--- src/rtl/systolic_pkg.sv ---
// Shared types, default sizes and helpers for the systolic array sequencer.
package systolic_pkg;

   typedef enum logic [2:0] {
      IDLE   = 3'd0,
      LOAD_W = 3'd1,
      FEED   = 3'd2,
      DRAIN  = 3'd3,
      FIN    = 3'd4
   } sctl_state_e;

   localparam int SIZE_DEF  = 8;
   localparam int CNT_W_DEF = 16;

   // Number of set bits; covers column masks up to 64 columns wide.
   function automatic int unsigned popcount(input logic [63:0] v);
      int unsigned n;
      n = 32'd0;
      for (int i = 0; i < 64; i++) begin
         n = n + {31'd0, v[i]};
      end
      return n;
   endfunction

endpackage

--- src/rtl/skew_delay.sv ---
// Stall-aware 1-bit shift register; tap k is the input delayed by k+1 enabled cycles.
module skew_delay #(
   parameter int DEPTH = 9
) (
   input  logic             clk,
   input  logic             rst,
   input  logic             en_i,
   input  logic             d_i,
   output logic [DEPTH-1:0] taps_o
);

   logic [DEPTH-1:0] taps_q;

   // Shift only on enabled cycles so a stall freezes every tap in place
   always_ff @(posedge clk or posedge rst) begin
      if (rst) begin
         taps_q <= {DEPTH{1'b0}};
      end else if (en_i) begin
         taps_q <= {taps_q[DEPTH-2:0], d_i};
      end else begin
         taps_q <= taps_q;
      end
   end

   assign taps_o = taps_q;

endmodule

--- src/rtl/systolic_ctrl.sv ---
// Sequencer for the SIZE x SIZE weight-stationary PE array: weight load, activation feed, skewed column enables.
// Defining SYSTOLIC_OPCNT_EN adds the 48-bit op_count output (2*SIZE ops per enabled column per cycle).
module systolic_ctrl
   import systolic_pkg::*;
#(
   parameter int SIZE  = SIZE_DEF,
   parameter int CNT_W = CNT_W_DEF
) (
   input  logic                    clk,
   input  logic                    rst,
   input  logic                    start,
   input  logic                    load_w,
   input  logic [CNT_W-1:0]        num_vec,
   input  logic                    stall,
   output logic                    wt_we,
   output logic [$clog2(SIZE)-1:0] wt_row,
   output logic                    act_rd_en,
   output logic [CNT_W-1:0]        act_rd_addr,
   output logic [SIZE-1:0]         col_en,
   output logic                    out_valid,
   output logic [CNT_W-1:0]        out_idx,
   output logic                    busy,
`ifdef SYSTOLIC_OPCNT_EN
   output logic [47:0]             op_count,
`endif
   output logic                    done
);

   localparam int RW = $clog2(SIZE);

   sctl_state_e      state_q;
   logic [CNT_W-1:0] k_q;
   logic [CNT_W-1:0] addr_q;
   logic [CNT_W-1:0] idx_q;
   logic [RW-1:0]    row_q;
   logic [SIZE:0]    taps_s;
   logic             run_s;
   logic             accept_s;

   assign run_s    = ~stall;
   assign accept_s = (state_q == IDLE) & start;

   // Phase sequencing plus weight-row, activation-address and result-index counters
   always_ff @(posedge clk or posedge rst) begin
      if (rst) begin
         state_q <= IDLE;
         k_q     <= {CNT_W{1'b0}};
         addr_q  <= {CNT_W{1'b0}};
         idx_q   <= {CNT_W{1'b0}};
         row_q   <= {RW{1'b0}};
      end else begin
         case (state_q)
            IDLE: begin
               if (start) begin
                  k_q    <= num_vec;
                  addr_q <= {CNT_W{1'b0}};
                  row_q  <= {RW{1'b0}};
                  if (load_w) begin
                     state_q <= LOAD_W;
                  end else if (num_vec != {CNT_W{1'b0}}) begin
                     state_q <= FEED;
                  end else begin
                     state_q <= FIN;
                  end
               end
            end
            LOAD_W: begin
               if (run_s) begin
                  if (row_q == RW'(SIZE - 1)) begin
                     row_q   <= {RW{1'b0}};
                     state_q <= (k_q != {CNT_W{1'b0}}) ? FEED : FIN;
                  end else begin
                     row_q <= row_q + RW'(1'b1);
                  end
               end
            end
            FEED: begin
               if (run_s) begin
                  if (addr_q == k_q - CNT_W'(1'b1)) begin
                     addr_q  <= {CNT_W{1'b0}};
                     state_q <= DRAIN;
                  end else begin
                     addr_q <= addr_q + CNT_W'(1'b1);
                  end
               end
            end
            // The last tap can still hold a result; it leaves on this same edge
            DRAIN: begin
               if (run_s && (taps_s[SIZE-1:0] == {SIZE{1'b0}})) begin
                  state_q <= FIN;
               end
            end
            FIN: begin
               if (run_s) begin
                  state_q <= IDLE;
               end
            end
            default: begin
               state_q <= IDLE;
            end
         endcase

         if (accept_s) begin
            idx_q <= {CNT_W{1'b0}};
         end else if (out_valid) begin
            idx_q <= idx_q + CNT_W'(1'b1);
         end else begin
            idx_q <= idx_q;
         end
      end
   end

   skew_delay #(
      .DEPTH (SIZE + 1)
   ) u_skew (
      .clk    (clk),
      .rst    (rst),
      .en_i   (run_s),
      .d_i    (act_rd_en),
      .taps_o (taps_s)
   );

   assign wt_we       = (state_q == LOAD_W) & run_s;
   assign wt_row      = row_q;
   assign act_rd_en   = (state_q == FEED) & run_s;
   assign act_rd_addr = addr_q;
   assign col_en      = taps_s[SIZE-1:0];
   assign out_valid   = taps_s[SIZE] & run_s;
   assign out_idx     = idx_q;
   assign busy        = (state_q != IDLE);
   assign done        = (state_q == FIN) & run_s;

`ifdef SYSTOLIC_OPCNT_EN
   logic [47:0] op_count_q;

   // Operation counter: restarts on each accepted command, holds after completion
   always_ff @(posedge clk or posedge rst) begin
      if (rst) begin
         op_count_q <= 48'd0;
      end else if (accept_s) begin
         op_count_q <= 48'd0;
      end else if (run_s) begin
         op_count_q <= op_count_q + 48'(2 * SIZE) * 48'(popcount(64'(col_en)));
      end else begin
         op_count_q <= op_count_q;
      end
   end

   assign op_count = op_count_q;
`endif

endmodule

--- config.mk ---
export PLATFORM = asap7
export DESIGN_NAME = systolic_ctrl
export DESIGN_NICKNAME = d
export VERILOG_FILES = /design/src/rtl/systolic_pkg.sv /design/src/rtl/skew_delay.sv /design/src/rtl/systolic_ctrl.sv
export SDC_FILE = /design/constraint.sdc
export NUM_CORES = 1
export LEC_CHECK = 0
export ABC_AREA = 1
export BUFFER_PORTS_ARGS = -buffer_cell BUFx2_ASAP7_75t_R
export CAP_MARGIN = 0
export CELL_PAD_IN_SITES_DETAIL_PLACEMENT = 0
export CELL_PAD_IN_SITES_GLOBAL_PLACEMENT = 1
export CORE_AREA = 1.2 1.2 13.5 13.7
export CORNER = TC
export CTS_CLUSTER_SIZE = 20
export DETAILED_ROUTE_END_ITERATION = 10
export DIE_AREA = 0 0 14.7 14.9
export PLACE_DENSITY_LB_ADDON = 0.12
export SETUP_SLACK_MARGIN = 5.0
export SLEW_MARGIN = 0
export SYNTH_ARGS = -nofsm -noshare
export SYNTH_HDL_FRONTEND = slang
export SYNTH_HIERARCHICAL = 1
export SYNTH_MINIMUM_KEEP_SIZE = 0
export SYNTH_SLANG_ARGS = --single-unit
--- constraint.sdc ---
# times in ps, capacitances in fF
create_clock -name clk -period 1164 [get_ports clk]
set_clock_uncertainty 20 [all_clocks]
set_input_delay 58.2 -clock clk [delete_from_list [all_inputs] [get_ports clk]]
set_output_delay 58.2 -clock clk [all_outputs]
set_load 0.5 [all_outputs]
--- asap7_excerpts/config.mk ---
# Some lines of asap7/config.mk
# The design's config.mk overrides what is set with ?=.
export DONT_USE_CELLS          = *x1p*_ASAP7* *xp*_ASAP7*
export DONT_USE_CELLS          += SDF* ICG*
export PLACE_DENSITY ?= 0.60
export MIN_ROUTING_LAYER       ?= M2
export MIN_CLK_ROUTING_LAYER   ?= M4
export MAX_ROUTING_LAYER       ?= M7
--- asap7_excerpts/tech.lef ---
# Some lines of asap7/lef/asap7_tech_1x_201209.lef
LAYER M1
  TYPE ROUTING ;
  DIRECTION VERTICAL ;
  PITCH 0.036 ;
  WIDTH 0.018 ;
END M1
LAYER M2
  TYPE ROUTING ;
  DIRECTION HORIZONTAL ;
  WIDTH 0.018 ;
  PITCH 0.045 0.036 ;
END M2
LAYER M3
  TYPE ROUTING ;
  DIRECTION VERTICAL ;
  PITCH 0.036 ;
  WIDTH 0.018 ;
END M3
LAYER M4
  TYPE ROUTING ;
  DIRECTION HORIZONTAL ;
  PITCH 0.048 ;
  WIDTH 0.024 ;
END M4
LAYER M5
  TYPE ROUTING ;
  DIRECTION VERTICAL ;
  PITCH 0.048 ;
  WIDTH 0.024 ;
END M5
LAYER M6
  TYPE ROUTING ;
  DIRECTION HORIZONTAL ;
  PITCH 0.064 ;
  WIDTH 0.032 ;
END M6
LAYER M7
  TYPE ROUTING ;
  DIRECTION VERTICAL ;
  PITCH 0.064 ;
  WIDTH 0.032 ;
  TYPE ROUTING ;
  DIRECTION VERTICAL ;
END M7
# Some lines of asap7/lef/asap7sc7p5t_28_R_1x_220121a.lef
SITE asap7sc7p5t
  CLASS CORE ;
  SIZE 0.054 BY 0.270 ;
END asap7sc7p5t
--- asap7_excerpts/setRC.tcl ---
# Some lines of asap7/setRC.tcl
# kohm/um and fF/um, for estimates until the routed wires are extracted.
set_layer_rc -layer M2 -resistance 4.62311E-02 -capacitance 1.84542E-01
set_layer_rc -layer M3 -resistance 3.63251E-02 -capacitance 1.53955E-01
set_layer_rc -layer M4 -resistance 2.03083E-02 -capacitance 1.89434E-01
set_layer_rc -layer M5 -resistance 1.93005E-02 -capacitance 1.71593E-01
set_layer_rc -layer M6 -resistance 1.18619E-02 -capacitance 1.76146E-01
set_layer_rc -layer M7 -resistance 1.25311E-02 -capacitance 1.47030E-01
set_wire_rc -signal -resistance 3.23151E-02 -capacitance 1.73323E-01
set_wire_rc -clock -resistance 5.13971E-02 -capacitance 1.44549E-01
--- asap7_excerpts/cells.lib ---
/* An excerpt, not the whole library; the values are those that the flow read. It holds, for a
   selection of cell families, the type with the most instances after synthesis of run 1. Some cells
   of the worst setup path after layout of run 1 are included. Delay tables are given for some arcs
   of that path. The other tables are samples, cut to their first index points. Units and nominal
   conditions, the same in each file, are given once. Other cells, attributes and tables are
   omitted. */
/* asap7/lib/NLDM/asap7sc7p5t_INVBUF_RVT_TT_nldm_220122.lib.gz */
library (asap7sc7p5t_INVBUF_RVT_TT_nldm_211120) {
  delay_model : table_lookup;
  capacitive_load_unit (1,ff);
  leakage_power_unit : "1pW";
  time_unit : "1ps";
  voltage_unit : "1V";
  nom_temperature : 25;
  nom_voltage : 0.7;
  operating_conditions (PVT_0P7V_25C) {
    process : 1;
    temperature : 25;
    voltage : 0.7;
  }
  cell (INVx1_ASAP7_75t_R) {
    area : 0.04374;
    leakage_power () {
      value : 51.1588;
    }
    pin (Y) {
      direction : output;
      function : "!A";
      max_capacitance : 46.08;
    }
    pin (A) {
      direction : input;
      capacitance : 0.619928;
    }
  }
}
/* asap7/lib/NLDM/asap7sc7p5t_SEQ_RVT_TT_nldm_220123.lib */
library (asap7sc7p5t_SEQ_RVT_TT_nldm_220123) {
  lu_table_template (delay_template_7x7) {
    variable_1 : input_net_transition;
    variable_2 : total_output_net_capacitance;
  }
  power_lut_template (passive_power_template_7x1) {
    variable_1 : input_transition_time;
  }
  cell (DFFASRHQNx1_ASAP7_75t_R) {
    area : 0.37908;
    leakage_power () {
      value : 288.555;
    }
    pin (QN) {
      direction : output;
      function : "IQN";
      max_capacitance : 46.08;
      timing () {
        related_pin : "CLK";
        timing_sense : non_unate;
        timing_type : rising_edge;
        cell_rise (delay_template_7x7) {
          index_1 ("5, 10, 20, 40, 80, 160, 320");
          index_2 ("0.72, 1.44, 2.88, 5.76, 11.52, 23.04, 46.08");
          values ( \
            "51.286, 56.4726, 65.0016, 79.1087, 103.387, 149.391, 240.437", \
            "53.0107, 58.1956, 66.7304, 80.8384, 105.117, 151.12, 242.151", \
            "56.3661, 61.5683, 70.0939, 84.197, 108.496, 154.343, 245.679", \
            "61.9452, 67.1315, 75.668, 89.7751, 114.05, 160.054, 251.087", \
            "69.8395, 75.034, 83.5705, 97.6775, 121.97, 167.944, 259.157", \
            "80.5917, 85.7686, 94.3048, 108.414, 132.658, 178.637, 269.669", \
            "94.6007, 99.7828, 108.309, 122.414, 146.703, 192.672, 283.54" \
          );
        }
      }
    }
    pin (CLK) {
      direction : input;
      capacitance : 0.462899;
      internal_power () {
        when : "(!D * !RESETN * !SETN * !QN)";
        rise_power (passive_power_template_7x1) {
          index_1 ("5, 10, 20");
          values ( \
            "0.267014, 0.264108, 0.259228" \
          );
        }
      }
    }
    pin (D) {
      direction : input;
      capacitance : 0.561679;
    }
    pin (RESETN) {
      direction : input;
      capacitance : 0.73979;
    }
    pin (SETN) {
      direction : input;
      capacitance : 1.07945;
    }
    ff (IQN,IQNN) {
      clear : "!SETN";
      clocked_on : "CLK";
      next_state : "!D";
      preset : "!RESETN";
    }
  }
}
/* asap7/lib/NLDM/asap7sc7p5t_SIMPLE_RVT_TT_nldm_211120.lib.gz */
library (asap7sc7p5t_SIMPLE_RVT_TT_nldm_211120) {
  lu_table_template (delay_template_7x7_x1) {
    variable_1 : input_net_transition;
    variable_2 : total_output_net_capacitance;
  }
  cell (NAND2x1_ASAP7_75t_R) {
    area : 0.08748;
    leakage_power () {
      value : 91.2355;
    }
    pin (Y) {
      direction : output;
      function : "(!A) + (!B)";
      max_capacitance : 46.08;
    }
    pin (A) {
      direction : input;
      capacitance : 0.990183;
    }
    pin (B) {
      direction : input;
      capacitance : 0.990331;
    }
  }
  cell (NOR2x1_ASAP7_75t_R) {
    area : 0.08748;
    leakage_power () {
      value : 82.0628;
    }
    pin (Y) {
      direction : output;
      function : "(!A * !B)";
      max_capacitance : 46.08;
      timing () {
        related_pin : "A";
        timing_sense : negative_unate;
        timing_type : combinational;
        cell_rise (delay_template_7x7_x1) {
          index_1 ("5, 10, 20, 40, 80, 160, 320");
          index_2 ("0.72, 1.44, 2.88, 5.76, 11.52, 23.04, 46.08");
          values ( \
            "9.49606, 12.3667, 18.0219, 29.2492, 51.6506, 96.4158, 185.878", \
            "11.0345, 13.9278, 19.6124, 30.8605, 53.2708, 98.0424, 187.542", \
            "13.4771, 16.6966, 22.4117, 33.688, 56.1423, 100.93, 190.424", \
            "16.7342, 20.6124, 27.3509, 39.1046, 61.6119, 106.296, 196.011", \
            "20.8504, 25.9927, 34.468, 48.3573, 72.3288, 116.989, 206.751", \
            "25.2769, 32.434, 43.7216, 61.7229, 90.5384, 138.6, 228.136", \
            "29.8446, 39.6717, 55.2448, 79.5158, 115.908, 174.668, 271.132" \
          );
        }
      }
    }
    pin (A) {
      direction : input;
      capacitance : 1.00136;
    }
    pin (B) {
      direction : input;
      capacitance : 1.01718;
    }
  }
}
# The excerpt's cells in the synthesized netlist of run 1
# synth_cell_usage
cell	count	area_um2
INVx1	84	3.674
NOR2x1	67	5.861
DFFASRHQNx1	63	23.882
NAND2x1	58	5.074
other types (29)	233	27.585
total	505	66.077

# Worst setup path after layout of run 1, arc by arc
# Loads are pin plus wire capacitance. Wire resistance can move a delay away from a plain table lookup.
# layout_launch
path_kind	register to register
launch_clk_at_ps	61.7
# layout_arcs
cell	arc	edge_in_out	wire_delay_in_ps	in_slew_ps	fanout	load_fF	cell_delay_ps
DFFASRHQNx1	CLK -> QN	rise -> rise	0.0	20.1	6	4.73	79.0
INVx1	A -> Y	rise -> fall	0.2	57.2	2	1.76	22.1
NOR2x1	A -> Y	fall -> rise	0.1	25.3	3	2.34	21.4
NAND2x1	B -> Y	rise -> fall	0.1	29.2	2	1.72	15.8
BUFx3	A -> Y	fall -> fall	0.1	18.8	31	25.80	46.3
INVx1	A -> Y	fall -> rise	2.8	69.4	21	19.84	104.9
NOR2x1	A -> Y	rise -> fall	1.1	188.3	2	1.37	41.7
INVx1	A -> Y	fall -> rise	0.1	44.3	4	2.99	29.8
AND3x1	A -> Y	rise -> rise	0.1	36.1	1	0.65	29.6
INVx1	A -> Y	rise -> fall	0.0	12.6	2	1.78	12.1
AOI22x1	A1 -> Y	fall -> rise	0.1	15.3	1	0.61	14.8
# layout_path_end
t_arrival_ps	484.0
t_required_ps	1189.6
slack_ps	705.6

==> results of run 1 <==
[Yosys cell counts, drive strengths merged (2+ instances only)]
library cell  count
AO21             32
NAND3            14
AND3             24
NAND2            74
INV              96
XOR2             29
AOI22             2
OAI21            18
XNOR2             3
OR2               2
AND4              7
NOR3              6
OR4               6
OA211             3
NOR2             83
BUF              10
AOI21            12
TIEHI             2
DFFASRHQN        63
AND2              9
OA21              2
AOI211            2
OR3               4
[cell families after synthesis]
kind of cell,synth area share
and+or+nand+nor,0.361
buffers and inverters,0.0812
AOI/OAI and AO/OA,0.117
DFF,0.361
xor gates and xnor gates,0.0783
other,0.00132
[how the worst min path moves through the flow]
stage                                   endpoint  slack (ps)  cells past startpoint
floorplan                  wt_row[2]$_DFFE_PP0P_          35                      1
global placement          out_idx[3]$_DFFE_PP0P_          37                      1
detailed placement         wt_row[2]$_DFFE_PP0P_          38                      1
CTS                 u_skew/taps_o[3]$_DFFE_PP0P_           6                      3
global route        u_skew/taps_o[3]$_DFFE_PP0P_           8                      3
finish              u_skew/taps_o[2]$_DFFE_PP0P_           8                      3
[final cells by class]
class / instances / area [um2] / area share
tie cells: 63 / 2.76 / 0.0353
well taps: 90 / 2.62 / 0.0336
repair buffers: 78 / 5.70 / 0.0730
inverters: 96 / 4.39 / 0.0562
clock buffers: 15 / 1.90 / 0.0243
flip-flops and latches: 63 / 23.9 / 0.306
multi-input cells: 334 / 36.7 / 0.471
clock inverters: 1 / 0.0875 / 0.00112
[registers in the layout (all words and copies together) (netlist names)]
| signal | count |
|---|---|
| state_q | 3 |
| wt_row | 3 |
| act_rd_addr | 16 |
| out_idx | 16 |
| u_skew/taps_o | 9 |
| k_q | 16 |
[cells in the final DEF, fill, tap and decap left out, types with 6 or more instances in the layout]
cell type / instances
INVx1: 83
BUFx2: 78
NOR2x1: 67
DFFASRHQNx1: 63
TIEHIx1: 63
NAND2x1: 58
AO21x1: 32
XOR2x2: 26
AND3x1: 24
OAI21x1: 18
NAND2x2: 16
NOR2x2: 16
INVx2: 13
NAND3x1: 13
AOI21x1: 12
BUFx4: 9
AND2x2: 8
AND4x1: 7
NOR3x1: 6
OR4x1: 6
[power groups by stage]
stage                     logic, mW  registers (mW)  clock network [mW]
final                         0.184          0.0891              0.0533
after global routing          0.193          0.0906              0.0562
after CTS                     0.185          0.0893              0.0544
after detailed placement      0.184          0.0907                   0
after global placement        0.183          0.0905                   0
after floorplan               0.165          0.0874                   0
[worst reg2reg max path, stage by stage, from the launching register on]
cell	delay, ps
DFFASRHQNx1	79
INVx1	22
NOR2x1	22
NAND2x1	16
BUFx3	46
INVx1	108
NOR2x1	43
INVx1	30
AND3x1	30
INVx1	12
AOI22x1	15
[metrics by stage]
step	setup slack (ps)	power, mW
after floorplan	772	0.252
after global placement	706	0.273
after detailed placement	701	0.275
after CTS	707	0.329
after global routing	689	0.340
final	706	0.326
[layer usage]
| layer | track usage | part of all wire | vias to the layer above |
|---|---|---|---|
| M7 | 0 | 0 | - |
| M6 | 0 | 0 | 0 |
| M5 | 0.0287 | 0.038 | 0 |
| M4 | 0.0216 | 0.064 | 53 |
| M3 | 0.150 | 0.49 | 193 |
| M2 | 0.162 | 0.40 | 2491 |
| M1 | - | - | 1778 |
[timing repair]
item | CTS | global route
hold buffers | 9 | 0
endpoints found under the hold margin | 17 | 0
endpoints found under the setup margin | 0 | 0
==> results by group, run 1 <==
Final layout
  • Final Util: 0.524
  • Final instance area: 78.1 um2
  • Area Growth Syn to Fin: 18.2%
  • NumNets Final: 666
  • Share of cells above drive strength 1: 0.286
  • Finished Layout Cells: 740
  • Fill cells: 837
  • Diode count: 0

Synth
  • Yosys warns: 33
  • Sequential share of the synthesized area: 0.361
  • Unique masters post-synth: 33
  • Yosys reg bits: 63
  • Synth top area share: 0.361
  • Synth Instances: 505
  • Cell Area, Synth: 66.1 um2
  • Synthesized area per cell: 0.131 um2
  • Async SR Flop Fraction: 1.00
  • Synth Flop Type: DFFASRHQNx1
  • Area leader, netlist: DFFASRHQNx1
  • Area contributors post-synth: DFFASRHQNx1 (36%), NOR2x1 (8.9%), NAND2x1 (7.7%), XOR2x2 (6.3%), INVx1 (5.6%)

CTS
  • Clk buf depth: 2
  • CTS resizes: 0
  • CTS H-tree lvls: 3
  • Setup bufs post-CTS: 0
  • Clock root buffer master: BUFx4
  • Clock latency on the worst-skew pair: 63 ps
  • CTS tree: built
  • Clk slew on worst S/H paths: 22 ps
  • Clock sinks: 63
  • Num CTS Buffers: 9

Power and ir drop
  • Pwr Density: 4180 nW/um2
  • Share of power burned in registers: 0.273
  • Clock power frac: 0.164
  • Combinational share of power: 0.563
  • Switching part of the total: 0.463
  • Leakage power: 55.6 nW
  • Max VDD drop: 0.00101 V
  • Sw power: 0.151 mW
  • Int Power: 0.175 mW

Global routing
  • Vias in the first global route: 4331
  • Total gr overflow: 0
  • GRT Util Overall: 0.0743
  • Pin count of the biggest net entering global routing: 55
  • First-pass GRT wire length: 2.08 mm

Critical path
  • CP bufs+invs: 5
  • R2R depth: 10
  • Kind of critical path: reg2reg
  • Max incr delay on CP: 105 ps
  • Crit path DAT: 484 ps
  • CP dominant cell by count: INVx1
  • Worst r2r src: state_q[1]$_DFFE_PP0P_
  • CP Depth: 10
  • CP Launch Point: state_q[1]$_DFFE_PP0P_
  • Crit end category: register
  • CP delay by family, top: buffers and inverters
  • CP Cell Sequence: INVx1 -> NOR2x1 -> NAND2x1 -> BUFx3 -> INVx1 -> NOR2x1 -> INVx1 -> AND3x1 -> INVx1 -> AOI22x1
  • Crit-path slowest cell: INVx1
  • FF-to-FF setup slack: 706 ps
  • Worst setup endpoint: wt_row[2]$_DFFE_PP0P_
  • Worst Path Max Fanout: 31
  • Critical Path Start Type: register
  • WP data required: 1190 ps
  • R2r endpoint: wt_row[2]$_DFFE_PP0P_

Die
  • IO Pins: 69
  • Die X: 14.7 um
  • Die Height: 14.9 um
  • Total core area: 149 um2
  • Rows: 45
  • Initial Utilization: 0.444
  • Die ar.: 219 um2

Drt
  • Detail Route Antenna Nets: 0
  • Remaining DRCs: 0
  • Final wirelength: 1.28 mm
  • Avg Vias per Cell: 6.10
  • First-pass DRT Iterations: 4
  • DR iter-0 viols: 70
  • Wire length on M4: 82 um
  • Wl on M2: 513 um
  • DR WL M3: 631 um
  • Per-cell routed wire length: 1.73 um
  • Routed via count: 4515

Timing
  • Final Slew Violations: 0
  • Post-route clock period utilization: 0.394
  • Final setup viols: 0
  • Least-Margin Pin Slew: 244 ps
  • RSZ-0062 raised after global routing: no
  • Max Clk Rate: 2180 MHz
  • Slew headroom: 0.237
  • Final Hold Viols: 0
  • Setup TNS: 0 ps
  • Hold Slack: 7.56 ps
  • Period minus WS final: 458 ps

Placement
  • Final GP Congestion: 0.554
  • IO Port Bufs: 68
  • Placed standard-cell area: 75.4 um2
  • Placed Cells: 715
  • HPWL after DPL: 1.02 mm

Outcome
  • Run status: complete, no violations

Flow run
  • # Max-Cap Violations: 0

Hold path
  • HP Class: in2async
(Power assumes the default switching activity.)
==> run 2: changes to the inputs <==
--- a/config.mk
+++ b/config.mk
@@ -10,11 +10,11 @@
 export CAP_MARGIN = 0
 export CELL_PAD_IN_SITES_DETAIL_PLACEMENT = 0
 export CELL_PAD_IN_SITES_GLOBAL_PLACEMENT = 1
-export CORE_AREA = 1.2 1.2 13.5 13.7
+export CORE_AREA = 1.2 1.2 13.9 14.1
 export CORNER = TC
 export CTS_CLUSTER_SIZE = 20
 export DETAILED_ROUTE_END_ITERATION = 10
-export DIE_AREA = 0 0 14.7 14.9
+export DIE_AREA = 0 0 15.1 15.3
 export PLACE_DENSITY_LB_ADDON = 0.12
 export SETUP_SLACK_MARGIN = 5.0
 export SLEW_MARGIN = 0
==> constraint.sdc (replaced) <==
# times in ps, capacitances in fF
create_clock -name clk -period 400 [get_ports clk]
set_clock_uncertainty 20 [all_clocks]
set_input_delay 20 -clock clk [delete_from_list [all_inputs] [get_ports clk]]
set_output_delay 20 -clock clk [all_outputs]
set_load 0.5 [all_outputs]
==> results by group, run 2 (synthesized netlist as in run 1, its figures left out) <==
CTS
  • Clock root buffer master: BUFx4
  • Clk slew on worst S/H paths: 23 ps (about the same)
  • Clk buf depth: 2 (unchanged)
  • Clock latency on the worst-skew pair: 64 ps (about the same)
  • CTS tree: built
  • Clock sinks: 63 (unchanged)
  • CTS H-tree lvls: 3 (unchanged)
  • Num CTS Buffers: 9 (unchanged)

Critical path
  • R2R depth: 12 (+2)
  • Crit-path slowest cell: DFFASRHQNx1
  • Crit path DAT: 412 ps (-72 ps)
  • Crit end category: register
  • FF-to-FF setup slack: 12 ps (-693 ps)
  • Worst Path Max Fanout: 15 (-52%)
  • Worst r2r src: k_q[1]$_DFFE_PP0P_
  • R2r endpoint: act_rd_addr[2]$_DFFE_PP0P_
  • Max incr delay on CP: 71 ps (-34 ps)
  • Kind of critical path: reg2reg
  • CP dominant cell by count: NOR2x2
  • WP data required: 424 ps (-765 ps)
  • Critical Path Start Type: register
  • CP Cell Sequence: NAND2x2 -> NOR2x2 -> NAND2x2 -> NOR2x2 -> XOR2x2 -> NOR2x2 -> NAND2x2 -> NOR3x1 -> AOI21x1 -> NOR2x2 -> BUFx12f -> NOR2x1

Flow run
  • # Max-Cap Violations: 0 (unchanged)

Drt
  • First-pass DRT Iterations: 3 (-1)
  • Detail Route Antenna Nets: 0 (unchanged)
  • Final wirelength: 1.39 mm (+8.8%)
  • Routed via count: 4807 (+6.5%)
  • Avg Vias per Cell: 5.96 (-2.3%)
  • Per-cell routed wire length: 1.72 um (-0.14%)
  • DR iter-0 viols: 43 (-39%)
  • Remaining DRCs: 0 (unchanged)

Power and ir drop
  • Max VDD drop: 0.00313 V (+210%)
  • Leakage power: 61.8 nW (+11%)
  • Final Power: 1.00 mW (+210%)
  • Pwr Density: 12100 nW/um2 (+190%)

Timing
  • Final setup viols: 0 (unchanged)
  • Hold Slack: 6.43 ps (-1.13 ps)
  • Slew headroom: 0.213 (-0.0240)
  • Max Clk Rate: 2580 MHz (+18%)
  • Final Slew Violations: 0 (unchanged)
  • Least-Margin Pin Slew: 252 ps (+7.67 ps)
  • Period minus WS final: 388 ps (-70.9 ps)
  • PnR worst setup slack: 12.4 ps (-693 ps)
  • Final Hold Viols: 0 (unchanged)
  • RSZ-0062 raised after global routing: yes
  • Post-route clock period utilization: 0.969 (+0.575)

Global routing
  • Vias in the first global route: 4707 (+8.7%)
  • GRT Util Overall: 0.0761 (+0.00177)
  • Total gr overflow: 0 (unchanged)
  • First-pass GRT wire length: 2.25 mm (+7.8%)
  • Pin count of the biggest net entering global routing: 55 (unchanged)

Die
  • Die Height: 15.3 um (+2.7%)
  • Die ar.: 231 um2 (+5.5%)
  • IO Pins: 69 (unchanged)
  • Initial Utilization: 0.412 (-0.0316)
  • Total core area: 160 um2 (+7.7%)
  • Rows: 47 (+4.4%)
  • Die X: 15.1 um (+2.7%)

Final layout
  • NumNets Final: 728 (+9.3%)
  • Commonest non-fill, non-tap cell in the layout: BUFx2
  • Final Util: 0.518 (-0.00623)
  • Share of cells above drive strength 1: 0.350 (+0.0636)
  • Diode count: 0 (unchanged)
  • Sequential Area: 23.9 um2 (unchanged)
  • Area Growth Syn to Fin: 25.7%
  • Multi-input logic area: 36.8 um2 (+0.16%)
  • Fill cells: 920 (+9.9%)
  • Commonest non-fill, non-tap cells in the layout: BUFx2 (117), INVx1 (83), NOR2x1 (67), DFFASRHQNx1 (63), TIEHIx1 (63)

Hold path
  • HP Class: in2reg
  • Worst Hold End: k_q[8]$_DFFE_PP0P_
  • Worst hold start: num_vec[8]
  • Hold depth: 6

Outcome
  • Run status: complete, no violations

Placement
  • IO Port Bufs: 68 (unchanged)
  • HPWL after DPL: 1.07 mm (+5.0%)
  • Final GP Congestion: 0.550 (-0.78%)
  • Dpl ws: -4.87 ps (-706 ps)
run 2: changes by cell type in the layout (fill, tap and decap cells not counted):
cell,change
INVx3,+2
BUFx2,+39
NAND2x2,+1
BUFx8,-3
INVx5,+1
BUFx3,+21
BUFx12f,+1
BUFx6f,+1
NAND2x1,-1
run 2: worst max-delay path by stage:
stage | to | start | cells after the start | slack [ps]
CTS | act_rd_addr[1]$_DFFE_PP0P_ | k_q[0]$_DFFE_PP0P_ | 12 | 7
detailed placement | act_rd_addr[1]$_DFFE_PP0P_ | k_q[0]$_DFFE_PP0P_ | 12 | -5
finish | act_rd_addr[2]$_DFFE_PP0P_ | k_q[1]$_DFFE_PP0P_ | 12 | 12
global placement | act_rd_addr[1]$_DFFE_PP0P_ | k_q[0]$_DFFE_PP0P_ | 12 | 3
global route | act_rd_addr[1]$_DFFE_PP0P_ | k_q[0]$_DFFE_PP0P_ | 12 | 3
floorplan | act_rd_addr[0]$_DFFE_PP0P_ | k_q[1]$_DFFE_PP0P_ | 12 | 8
run 2: power breakdown:
part | switching [mW] | total [mW] | internal [mW]
combinational | 0.339 | 0.610 | 0.271
clock | 0.0731 | 0.139 | 0.0662
sequential | 0.0508 | 0.253 | 0.202
total | 0.463 | 1.00 | 0.539
run 2: what timing repair did:
| item | 4_1_cts | 5_1_grt |
|---|---|---|
| setup buffers | 1 | 11 |
| hold buffers | 48 | 0 |
| pin swaps | 2 | 5 |
| endpoints found under the setup margin | 15 | 15 |
| gates resized for setup | 0 | 3 |
| endpoints found under the hold margin | 50 | 0 |
run 2: through the flow:
step           instance area (um2)  TNS [ps]  instances
2_1_floorplan                 68.7         0        566
3_3_place_gp                  76.6         0        730
3_5_place_dp                  76.6     -11.8        730
4_1_cts                       81.9         0        795
5_1_grt                       83.1         0        806
6_report                      83.1         0        806
run 2: final cells by class:
type,count,area share
clock buffer,12,0.0165
clock inverter,4,0.00404
inverter,96,0.0528
multi-input combinational,334,0.443
sequential,63,0.288
tap,94,0.0330
tie,63,0.0332
timing repair buffer,140,0.130
run 2: critical path, delay by kind of cell, from the launching register on:
family                 cells  cell delay, ps
AND/OR/NAND/NOR            9             181
flip-flops                 1              71
buffers and inverters      1              25
XOR/XNOR                   1              38
AO/OA/AOI/OAI              1              22
run 2: routing by layer:
metal	global-route usage	vias to the layer above	share of wire	wire [um]
M1	-	1903	-	-
M2	0.165	2700	0.41	569
M3	0.160	157	0.50	701
M4	0.0194	47	0.054	75
M5	0.0243	0	0.030	42
M6	0	0	0	0
M7	0	-	0	0
